--- config.mk ---
export PLATFORM = asap7
export DESIGN_NAME = la_vdemux2s
export DESIGN_NICKNAME = d
export VERILOG_FILES = /design/src/rtl/la_vdemux2s.sv
export SDC_FILE = /design/constraint.sdc
export NUM_CORES = 1
export LEC_CHECK = 0
export BUFFER_PORTS_ARGS = -buffer_cell BUFx4_ASAP7_75t_R
export CORE_MARGIN = 3
export CORE_UTILIZATION = 52
export CORNER = TC
export CTS_CLUSTER_SIZE = 20
export DETAILED_ROUTE_END_ITERATION = 16
export GPL_TIMING_DRIVEN = 0
export PLACE_DENSITY = 0.76
export SETUP_SLACK_MARGIN = 40.0
export SLEW_MARGIN = 5
export SYNTH_ARGS = -nofsm -noshare
export SYNTH_HDL_FRONTEND = slang
export SYNTH_SLANG_ARGS = --single-unit
--- constraint.sdc ---
# times in ps, capacitances in fF
create_clock -name clk -period 380 [get_ports clk]
set_input_delay 19 -clock clk [delete_from_list [all_inputs] [get_ports clk]]
set_output_delay 19 -clock clk [all_outputs]
set_load 5 [all_outputs]
--- src/rtl/la_vdemux2s.sv ---
// Valid/ready 1:2 demux: each input word is steered by one-hot selects into one of two
// independent 2-entry FIFOs; an invalid select is consumed and raises a sticky error flag.
module la_vdemux2s #(
    parameter N    = 1,
    parameter PROP = "DEFAULT"
) (
    input  logic         clk,
    input  logic         reset,
    input  logic         sel1,
    input  logic         sel0,
    input  logic [N-1:0] in,
    input  logic         in_valid,
    output logic         in_ready,
    output logic [N-1:0] out0,
    output logic [N-1:0] out1,
    output logic         out0_valid,
    output logic         out1_valid,
    input  logic         out0_ready,
    input  logic         out1_ready,
    output logic         err
);

    // PROP is a library cell hint only and changes nothing in the logic.
    if ($bits(PROP) == 0) begin : g_no_prop
    end

    logic [N-1:0] r_mem [2][2];
    logic [1:0]   r_wp;
    logic [1:0]   r_rp;
    logic [1:0]   r_cnt [2];
    logic         r_err;

    logic         w_sel_ch0;
    logic         w_sel_ch1;
    logic         w_sel_bad;
    logic         w_accept;
    logic [1:0]   w_full;
    logic [1:0]   w_push;
    logic [1:0]   w_pop;

    assign w_sel_ch0 = sel0 & ~sel1;
    assign w_sel_ch1 = sel1 & ~sel0;
    assign w_sel_bad = (sel0 == sel1);

    assign w_full[0] = (r_cnt[0] == 2'd2);
    assign w_full[1] = (r_cnt[1] == 2'd2);

    // Readiness looks only at registered occupancy, so a full channel refuses even if it pops.
    assign in_ready = (w_sel_ch0 & ~w_full[0]) | (w_sel_ch1 & ~w_full[1]) | w_sel_bad;
    assign w_accept = in_valid & in_ready;

    assign w_push[0] = w_accept & w_sel_ch0;
    assign w_push[1] = w_accept & w_sel_ch1;
    assign w_pop[0]  = (r_cnt[0] != 2'd0) & out0_ready;
    assign w_pop[1]  = (r_cnt[1] != 2'd0) & out1_ready;

    always_ff @(posedge clk or posedge reset) begin
        if (reset) begin
            for (int k = 0; k < 2; k++) begin
                r_mem[k][0] <= '0;
                r_mem[k][1] <= '0;
                r_cnt[k]    <= 2'd0;
            end
            r_wp  <= 2'b00;
            r_rp  <= 2'b00;
            r_err <= 1'b0;
        end else begin
            for (int k = 0; k < 2; k++) begin
                if (w_push[k]) begin
                    r_mem[k][r_wp[k]] <= in;
                    r_wp[k]           <= ~r_wp[k];
                end
                if (w_pop[k]) begin
                    r_rp[k] <= ~r_rp[k];
                end
                r_cnt[k] <= r_cnt[k] + {1'b0, w_push[k]} - {1'b0, w_pop[k]};
            end
            if (w_accept & w_sel_bad) begin
                r_err <= 1'b1;
            end
        end
    end

    assign out0       = r_mem[0][r_rp[0]];
    assign out1       = r_mem[1][r_rp[1]];
    assign out0_valid = (r_cnt[0] != 2'd0);
    assign out1_valid = (r_cnt[1] != 2'd0);
    assign err        = r_err;

endmodule

; Yosys cells after proc, flatten, opt, wreduce, memory -nomap -nowiden
; Cells that the tools add are included.
[word_totals]
out_inout_bits = 6
register_bits = 13
elab_cells = 64
[op_classes]
reduce_logical = 4
add_sub_neg = 4
order_cmp = 6
n_eq_ne = 3
bitwise_logic = 24
muxes = 12
[op_table]
columns = op, n
row1 = AND 1 bit, 10
row2 = "greater-or-equal comparator 2 bit, second input constant", 4
row3 = 2-to-1 mux 1 bit, 8
row4 = NOT 1 bit, 8
row5 = NOT 1 -> 2 bit, 4
row6 = adder 2 x 1 -> 2 bit, 2
row7 = bitwise mux 2 bit, 2
row8 = "equality test 2 bit, second input constant", 2
row9 = "less-than comparator 2 x 1 -> 1 bit, second input constant", 2
row10 = nonzero test 2 bit, 2
row11 = subtractor 2 x 1 -> 2 bit, 2
row12 = demux 1 bit (select 1 bit), 2
row13 = logical AND 1 bit, 2
row14 = OR 1 bit, 2
row15 = equality test 1 bit, 1

; Longest topological paths before layout
; Gate-level depths: netlist (run 1).
[logic_depth]
word_depth = 9
depth_mapped = 4

; Worst setup path after synthesis (run 1)
; No wires, ideal clock.
[synth_path]
path_kind = reg-to-reg
start = register r_cnt[0] in the netlist's numbering
end = register r_cnt[0] in the netlist's numbering
setup_time_ps = 26.7
arrival_ps = 189.7
synth_period_minus_slack_ps = 216.4
path_slack_ps = 163.6
path_stages_with_launch = 5
n_path_buf = 0
cell_sequence = DFFASRHQNx1 > NAND2x2 > AND2x4 > XNOR2x1 > XNOR2x1
[synth_between]
word_cells_on_any_way = 11
cone_classes = 2 x add/sub / 1 x eq/ne / 7 x bitwise / 1 x reduce/logical
[synth_rtl]
columns = element, line_no
row1 = start: declaration, 30  ; logic [1:0] r_cnt [2];
row2 = start signal: indexed assignment, 76  ; r_cnt[k] <= r_cnt[k] + {1'b0, w_push[k]} - {1'b0, w_pop[k]};
row3 = nonzero test 2 bit, -
row4 = net out1_valid, 17  ; output logic out1_valid,
row5 = AND 1 bit, 55  ; assign w_pop[1] = (r_cnt[1] != 2'd0) & out1_ready;
row6 = subtractor 2 x 1 -> 2 bit, 76
; The timed path passes the listed nets, and every way through them passes these cells.
; A chain may end at the register's enable or synchronous reset.

; Worst setup path after layout (run 1)
[layout_path]
start = register r_cnt[3] in the netlist's numbering
end = output port in_ready
[layout_between]
elab_chain_cells = 5
[layout_lines]
columns = element, line_no
row1 = equality test 2 bit, 45  ; assign w_full[0] = (r_cnt[0] == 2'd2);
row2 = NOT 1 bit, 49  ; assign in_ready = (w_sel_ch0 & ~w_full[0]) | (w_sel_ch1 & ~w_full[1]) | w_sel_bad;
row3 = AND 1 bit, 49
row4 = OR 1 bit (2 in a row), 49
row5 = end: declaration, 13  ; output logic in_ready,
; Every way passes these cells.

==> results of run 1 <==
[worst min path at each step]
stage | startpoint | endpoint | slack, ps | depth (start not counted)
floorplan | reset | err | 25 | 1
global placement | in_valid | err | 55 | 2
detailed placement | reset | r_rp[1] | 55 | 2
CTS | in_valid | err | 5 | 2
global route | in_valid | err | 5 | 2
finish | reset | r_mem[1] | 5 | 2
[cells in the final DEF, fill, tap and decap left out]
cell type    netlist  final
BUFx2              0      4
AND2x4             2      2
AND3x4             1      1
BUFx4              0     13
AND2x2             5      5
INVx1             14     14
TIEHIx1            1     13
DFFASRHQNx1       13     13
XNOR2x2            3      3
OR3x1              8      8
OA21x2             2      2
NAND2x1            8      8
AO32x1             2      2
INVx2              2      2
AND3x2             1      1
NAND2x2            2      2
AOI21x1            4      4
AO21x1             3      3
XNOR2x1            6      6
AND4x1             4      4
[synthesized netlist by cell type]
| library cell | instances | area, um2 |
|---|---|---|
| AO21x1 | 3 | 0.2624 |
| AOI21x1 | 4 | 0.4666 |
| INVx2 | 2 | 0.1166 |
| INVx1 | 14 | 0.6124 |
| NAND2x1 | 8 | 0.6998 |
| DFFASRHQNx1 | 13 | 4.928 |
| TIEHIx1 | 1 | 0.04374 |
| XNOR2x2 | 3 | 0.4811 |
| XNOR2x1 | 6 | 1.050 |
| AND4x1 | 4 | 0.4082 |
| AO32x1 | 2 | 0.2333 |
| AND2x2 | 5 | 0.4374 |
| AND3x4 | 1 | 0.2041 |
| NAND2x2 | 2 | 0.2916 |
| OA21x2 | 2 | 0.2041 |
| OR3x1 | 8 | 0.6998 |
| AND3x2 | 1 | 0.1021 |
| AND2x4 | 2 | 0.2916 |
[power groups by stage]
stage | logic (mW) | clock network (mW) | registers, mW
2_1_floorplan | 0.0880 | 0 | 0.0885
3_5_place_dp | 0.111 | 0 | 0.0909
6_report | 0.110 | 0.0235 | 0.0891
5_1_grt | 0.116 | 0.0255 | 0.0911
3_3_place_gp | 0.110 | 0 | 0.0903
4_1_cts | 0.112 | 0.0241 | 0.0895
[metal layers]
metal,routed length (um),vias up
M7,0,-
M6,0,0
M5,10,0
M4,30,10
M3,84,43
M2,67,398
M1,-,292
[through the flow]
stage | util [%] | instance area, um2 | setup WS (ps) | power [mW] | hold slack, ps
6_report | 72.82 | 14.61 | 116.0 | 0.2228 | 5.352
5_1_grt | 72.82 | 14.61 | 106.7 | 0.2324 | 4.677
4_1_cts | 72.82 | 14.61 | 113.6 | 0.2254 | 5.437
3_5_place_dp | 71.37 | 14.32 | 164.1 | 0.2023 | 55.40
3_3_place_gp | 71.37 | 14.32 | 164.8 | 0.2005 | 55.26
2_1_floorplan | - | 12.06 | 163.6 | 0.1766 | 24.61
[cell type report]
class	count	area, um2	share of cell area, %
Clock buffer	4	0.2916	1.996
Inverter	16	0.7290	4.990
Multi-Input combinational cell	51	5.832	39.92
Sequential cell	13	4.928	33.73
Tap cell	32	0.9331	6.387
Tie cell	13	0.5686	3.892
Timing Repair Buffer	13	1.327	9.082
[kinds of logic after synthesis]
family | Yosys count | share of synthesized area, %
DFF | 13 | 42.73
other | 1 | 0.3793
AOI/OAI and AO/OA | 11 | 10.11
buffers and inverters | 16 | 6.321
and+or+nand+nor | 31 | 27.18
xor gates and xnor gates | 9 | 13.27
[state kept, by name, summed over array words and instances (netlist names)]
name,count
r_cnt,4
err,1
r_mem,4
r_wp,2
r_rp,2
==> results.json, run 1 <==
{
  "status": "complete, no violations",
  "seq_power_share_pct": 40.0,
  "ctsLongestPathBuffers": 2,
  "rsz0062_at_grt": "false",
  "drt_pass1_iterations": 2,
  "power_frac_clock_pct": 10.6,
  "routed-via-count": 743,
  "cp.buffers_inverters": 2,
  "synth_area_um2": 11.53,
  "setup_tns_ps": 0,
  "die_width_um": 10.71,
  "max_freq_mhz": 3788,
  "busiest_layer": "M2",
  "initial_core_util_pct": 57.49,
  "final_nets": 119,
  "critPathLaunch": "r_cnt[3]",
  "switching_share_pct": 39.24,
  "netlist_instances": 81,
  "r2r-start": "r_cnt[2]",
  "fillers": 117,
  "p_leak_nw": 10.12,
  "crit_family": "flip-flops",
  "fin_worst_skew_ps": 2.541,
  "post-cts-setup-buffer-count": 0,
  "drtIter0Drc": 23,
  "row_count": 16,
  "critPathKind": "reg2out",
  "htree_levels": 1,
  "comb_power_share_pct": 49.5,
  "cts_tree": "done",
  "fin_crit_ps": 264.0,
  "drv_cap": 0,
  "grt_pass1_wl_um": 319,
  "clk_pin_slew_worst_paths_ps": 23,
  "ctsHoldBuffers": 0,
  "final_layout_size_suffix_gt1_share_pct": 31.82,
  "wl_per_cell_um": 1.359,
  "drc_errors": 0,
  "crit_required_ps": 361,
  "grt-ovfl-total": 0,
  "p_switching_mw": 0.08744,
  "crit_end": "in_ready",
  "place.detailed.hpwl_um": 167.8,
  "final-setup-viol-count": 0,
  "m2_usage_pct": 4.319,
  "place_congestion": 0.4759,
  "crit_path_cell_trace": "INVx1, NAND2x1, OR3x1, AND2x2, BUFx4",
  "finalCritPeriodShare_pct": 69.48,
  "io_pins": 14,
  "routed_wl_um": 193,
  "r2r-end": "r_cnt[2]",
  "crit_path_end_kind": "output pin",
  "worst_slew_pin_slew_ps": 107.0,
  "yosysUniqueCellTypes": 18,
  "power_density_nw_per_um2": 15250,
  "vias_per_cell": 5.232,
  "io_buffers": 13,
  "postSynthAreaPerCell_um2": 0.1424,
  "cts_resized": 0,
  "min_path_type": "in2async",
  "dieArea_um2": 114.7,
  "grt_usage_pct": 2.224,
  "antenna_left": 0,
  "clock_latency_ps": 41,
  "chipHeight_um": 10.71,
  "synth_warnings": 1,
  "grt_pass1_vias": 710,
  "grt_max_degree": 14,
  "crit_arrival_ps": 245,
  "slew_violations": 0,
  "crit_fanout": 4,
  "ff2ff_path_depth": 4,
  "ys_ff_latch": 13,
  "relSlewSlack_pct": 66.55,
  "areaGrowthSynthToFinish_pct": 26.67,
  "power.internal_mw": 0.1354,
  "reg2reg_slack_ps": 178,
  "slowest_stage": "DFFASRHQNx1",
  "critPathLaunchType": "register",
  "dp_cells": 138,
  "max_stage_delay_ps": 75,
  "finalHoldViolations": 0,
  "cts.sinks": 13,
  "core_area_um2": 20.06,
  "ys_seq_area_share_pct": 42.73,
  "root_buffer": "BUFx2",
  "final_cells": 142,
  "cp.depth": 5,
  "numCtsBuffers": 3,
  "antenna-diode-count": 0,
  "grtUsagem4_pct": 1.853,
  "max-vdd-ir-drop_mv": 5.283,
  "grt_use_m3_pct": 3.731
}
(Power assumes the default switching activity.)
==> run 2: changes to the inputs <==
Settings changed: CORE_UTILIZATION 52 to 50, PLACE_DENSITY 0.76 to 0.77.
Clock period 380 ps to 230 ps, I/O delays scaled along.
==> run 2 against run 1 <==
  * Final cell count is 13% higher
  * Design area is 14% higher
  * Sequential share of layout area down 4.3 points
  * Clock-buffer cell count did not move
  * Sequential power grew 54%
  * Non-clock buffer count grew 18
  * Critical path type unchanged
  * Via count rose by 12%
  * Critical endpoint unchanged
==> results.json, run 2 (synthesis gave the netlist of run 1 again) <==
{
  "rsz0062_at_grt": "true",
  "chipHeight_um": 10.80,
  "final_cells": 160,
  "power_density_nw_per_um2": 26560,
  "final_common_cell": "BUFx3",
  "fin_crit_ps": 222.3,
  "ctsLongestPathBuffers": 2,
  "io_buffers": 13,
  "initial_core_util_pct": 56.18,
  "die_width_um": 10.80,
  "core_area_um2": 20.53,
  "finalHoldViolations": 0,
  "grt_pass1_wl_um": 375,
  "slew_violations": 0,
  "finalCritPeriodShare_pct": 96.65,
  "routed-via-count": 832,
  "drt_pass1_iterations": 2,
  "clk_pin_slew_worst_paths_ps": 25,
  "drtIter0Drc": 16,
  "dp_cells": 138,
  "dieArea_um2": 116.7,
  "critPathKind": "reg2out",
  "final_nets": 137,
  "wl_m2_um": 77,
  "fillers": 94,
  "drc_errors": 0,
  "io_pins": 14,
  "routed_wl_um": 237,
  "root_buffer": "BUFx2",
  "finalPower_mw": 0.4441,
  "crit_fanout": 2,
  "crit_path_end_kind": "output pin",
  "grt_max_degree": 14,
  "place.detailed.hpwl_um": 173.4,
  "numCtsBuffers": 3,
  "dr_wl_m3_um": 119,
  "status": "complete, no violations",
  "drv_cap": 0,
  "areaGrowthSynthToFinish_pct": 45.00,
  "crit_required_ps": 219,
  "cts.sinks": 13,
  "regArea_um2": 4.928,
  "worst_slew_pin_slew_ps": 108.4,
  "fin_worst_skew_ps": 3.184,
  "antenna_left": 0,
  "final_cell_mix": "BUFx3 (14), DFFASRHQNx1 (13), TIEHIx1 (13), INVx1 (10)",
  "max_freq_mhz": 4498,
  "min_path_type": "in2reg",
  "place_congestion": 0.4721,
  "critPathLaunchType": "register",
  "cts_tree": "done",
  "wl_per_cell_um": 1.481,
  "crit_arrival_ps": 211,
  "vias_per_cell": 5.200,
  "multi_input_area_um2": 6.065,
  "final_layout_size_suffix_gt1_share_pct": 46.88,
  "setup_tns_ps": 0,
  "max-vdd-ir-drop_mv": 10.62,
  "p_leak_nw": 13.58,
  "reg.largest.list": "r_cnt x4, r_mem x4",
  "clock_latency_ps": 42,
  "antenna-diode-count": 0,
  "row_count": 16,
  "wl_m4_um": 34,
  "grt-ovfl-total": 0,
  "grt_pass1_vias": 822,
  "htree_levels": 1,
  "relSlewSlack_pct": 66.13,
  "final-setup-viol-count": 0,
  "grt_usage_pct": 2.595
}
run 2: area by class of cell:
class,count,share of cell area [%]
clock buffer,4,1.744
inverter,16,4.708
multi-input combinational,51,36.27
sequential,13,29.47
tap,32,5.580
tie,13,3.400
timing repair buffer,31,18.83
run 2: final timing paths:
| check | cells past startpoint | slack [ps] | end | from |
|---|---|---|---|---|
| max | 5 | 8 | in_ready | r_cnt[1] |
| min | 3 | 2 | r_cnt[3] | out0_ready |
| max reg2reg | 5 | 23 | r_cnt[2] | r_cnt[2] |
| min reg2reg | 1 | 57 | r_mem[2] | r_mem[2] |
| max in group asynchronous | 3 | 190 | r_cnt[1] | reset |
| min in group asynchronous | 3 | 14 | r_mem[2] | reset |
run 2: per-stage QoR:
stage | util, % | worst slack, ps | hold WS, ps | instance area (um2)
floorplan | - | 16.91 | 17.11 | 12.06
global placement | 69.74 | 23.70 | 47.71 | 14.32
detailed placement | 69.74 | 21.59 | 48.23 | 14.32
CTS | 79.40 | 9.340 | 1.031 | 16.30
global route | 81.46 | 0.003844 | 2.205 | 16.72
finish | 81.46 | 7.694 | 1.667 | 16.72
run 2: power by group:
part           switching, mW  leakage, nW  internal [mW]
Combinational          0.121         11.0          0.146
Sequential            0.0264         2.35          0.111
Clock                 0.0220        0.273         0.0177
Total                  0.170         13.6          0.274
run 2: repair_timing:
item | in CTS | in global routing
hold buffers | 2 | 0
gates resized for setup | 13 | 6
endpoints found under the setup margin | 9 | 15
setup buffers | 14 | 2
pin swaps | 8 | 5
hold endpoints to repair | 10 | 0
run 2: critical path, cell delays in order, from the launching register on:
cell and delay (ps):
DFFASRHQNx1 69, INVx2 19, NAND2x2 11, OR3x1 29, AND2x2 22, BUFx6f 19
run 2: layer usage:
layer  vias to the layer above  part of all wire (%)  track usage (%)
M1                         329                     -                -
M6                           0                     0                0
M7                           -                     0                0
M5                           0                   2.1           0.8165
M2                         451                    32            4.704
M3                          45                    50            5.106
M4                           7                    14            2.077
==> run 3: changes to the inputs <==
Settings changed: CELL_PAD_IN_SITES_DETAIL_PLACEMENT from default to 1, CELL_PAD_IN_SITES_GLOBAL_PLACEMENT from default to 1, CORE_UTILIZATION 50 to 40.
==> run 3 against run 2 <==
  * Worst setup slack better by 1.0 ps
  * Non-clock buffer count stayed put
  * First-iteration DRC count increased by 13%
  * Worst hold slack gained 3.3 ps
  * Register-to-register slack lost 3 ps
  * Clock power down 1%
  * Critical path depth unchanged
  * Via count up 0.84%
  * Flip-flop and latch count is the same
  * Maximum frequency increased by 0.45%
  * Clock-buffer cell count unchanged
  * Global-route usage barely moved
  * Critical path type unchanged
  * Highest routed layer unchanged
==> results.json, run 3 (synthesis gave the netlist of run 1 again) <==
{
  "htree_levels": 1,
  "regArea_um2": 4.928,
  "drt_pass1_iterations": 2,
  "crit_path_end_kind": "output pin",
  "finalHoldViolations": 0,
  "fin_crit_ps": 221.3,
  "fin_util_pct": 65.19,
  "ctsLongestPathBuffers": 2,
  "core_area_um2": 25.72,
  "hold_start": "out0_ready",
  "antenna_left": 0,
  "p_leak_nw": 13.43,
  "numCtsBuffers": 3,
  "die_width_um": 11.37,
  "crit_required_ps": 219,
  "areaGrowthSynthToFinish_pct": 45.38,
  "fin_worst_skew_ps": 0.1778,
  "final_cell_mix": "DFFASRHQNx1 (13), TIEHIx1 (13), BUFx3 (13), INVx1 (10)",
  "power_density_nw_per_um2": 26390,
  "drc_errors": 0,
  "final_nets": 137,
  "whs_ps": 5.015,
  "reg.largest.list": "r_cnt x4, r_mem x4",
  "worst_slew_pin_slew_ps": 110.2,
  "fillers": 202,
  "initial_core_util_pct": 44.84,
  "dieArea_um2": 129.3,
  "critPathLaunch": "r_cnt[3]",
  "vias_per_cell": 5.116,
  "status": "complete, no violations",
  "setup_tns_ps": 0,
  "antenna-diode-count": 0,
  "drv_cap": 0,
  "grt_max_degree": 14,
  "routed-via-count": 839,
  "row_count": 18,
  "fin_area_um2": 16.77,
  "max-vdd-ir-drop_mv": 11.60,
  "dp_cells": 142,
  "rsz0062_at_grt": "true",
  "min_path_type": "in2reg",
  "clk_pin_slew_worst_paths_ps": 23,
  "max_freq_mhz": 4519,
  "wl_per_cell_um": 1.561,
  "place_area_um2": 14.43,
  "final_cells": 164,
  "io_pins": 14,
  "critPathKind": "reg2out",
  "multi_input_area_um2": 6.007,
  "r2r-start": "r_cnt[2]",
  "drtIter0Drc": 18,
  "finalPower_mw": 0.4425,
  "root_buffer": "BUFx2",
  "chipHeight_um": 11.37,
  "routed_wl_um": 256,
  "worst_slack_ps": 8.689,
  "grt_pass1_vias": 890,
  "grt-ovfl-total": 0,
  "crit_arrival_ps": 210,
  "slew_violations": 0,
  "reg2reg_slack_ps": 20,
  "cts_tree": "done",
  "finalCritPeriodShare_pct": 96.22,
  "place.detailed.hpwl_um": 191.8,
  "critPathLaunchType": "register",
  "crit_fanout": 2,
  "place_congestion": 0.4685,
  "grt_pass1_wl_um": 412,
  "clock_latency_ps": 42,
  "grt_usage_pct": 2.568,
  "io_buffers": 13,
  "relSlewSlack_pct": 65.55,
  "detailedPlace.worstSlack_ps": 20.56,
  "final_layout_size_suffix_gt1_share_pct": 46.09,
  "final-setup-viol-count": 0,
  "cts.sinks": 13
}
-- run 3: worst paths after layout --
path	endpoint	depth (start not counted)
setup / recovery	in_ready	5
hold / removal	r_cnt[3]	3
setup reg to reg	r_cnt[2]	5
hold reg to reg	r_mem[2]	1
max in group asynchronous	r_cnt[0]	3
min in group asynchronous	r_mem[0]	3
-- run 3: metal layers --
layer	vias to the layer above	wire, um	global-route usage [%]
M1	328	-	-
M2	462	89	4.758
M3	39	130	4.959
M4	10	28	1.768
M5	0	8	1.114
M6	0	0	0
M7	-	0	0
-- run 3: layout make-up --
cell class	instances	area share, %
multi-input cells	51	35.83
flip-flops and latches	13	29.39
repair buffers	31	18.70
well taps	36	6.261
inverters	16	4.696
tie cells	13	3.391
clock buffers	4	1.739
-- run 3: power breakdown --
group          internal (mW)  total [mW]  switching, mW
sequential             0.111       0.138         0.0267
clock                 0.0176      0.0392         0.0216
combinational          0.144       0.266          0.122
-- run 3: critical path, stage by stage, from the launching register on --
cell         delay, ps
DFFASRHQNx1         69
INVx2               18
NAND2x2             11
OR3x1               28
AND2x2              22
BUFx6f              19
-- run 3: repair_timing --
item,4_1_cts,5_1_grt
gates resized for setup,13,4
hold buffers,2,1
pin swaps,10,5
setup buffers,14,1
endpoints found under the hold margin,10,1
endpoints found under the setup margin,10,14
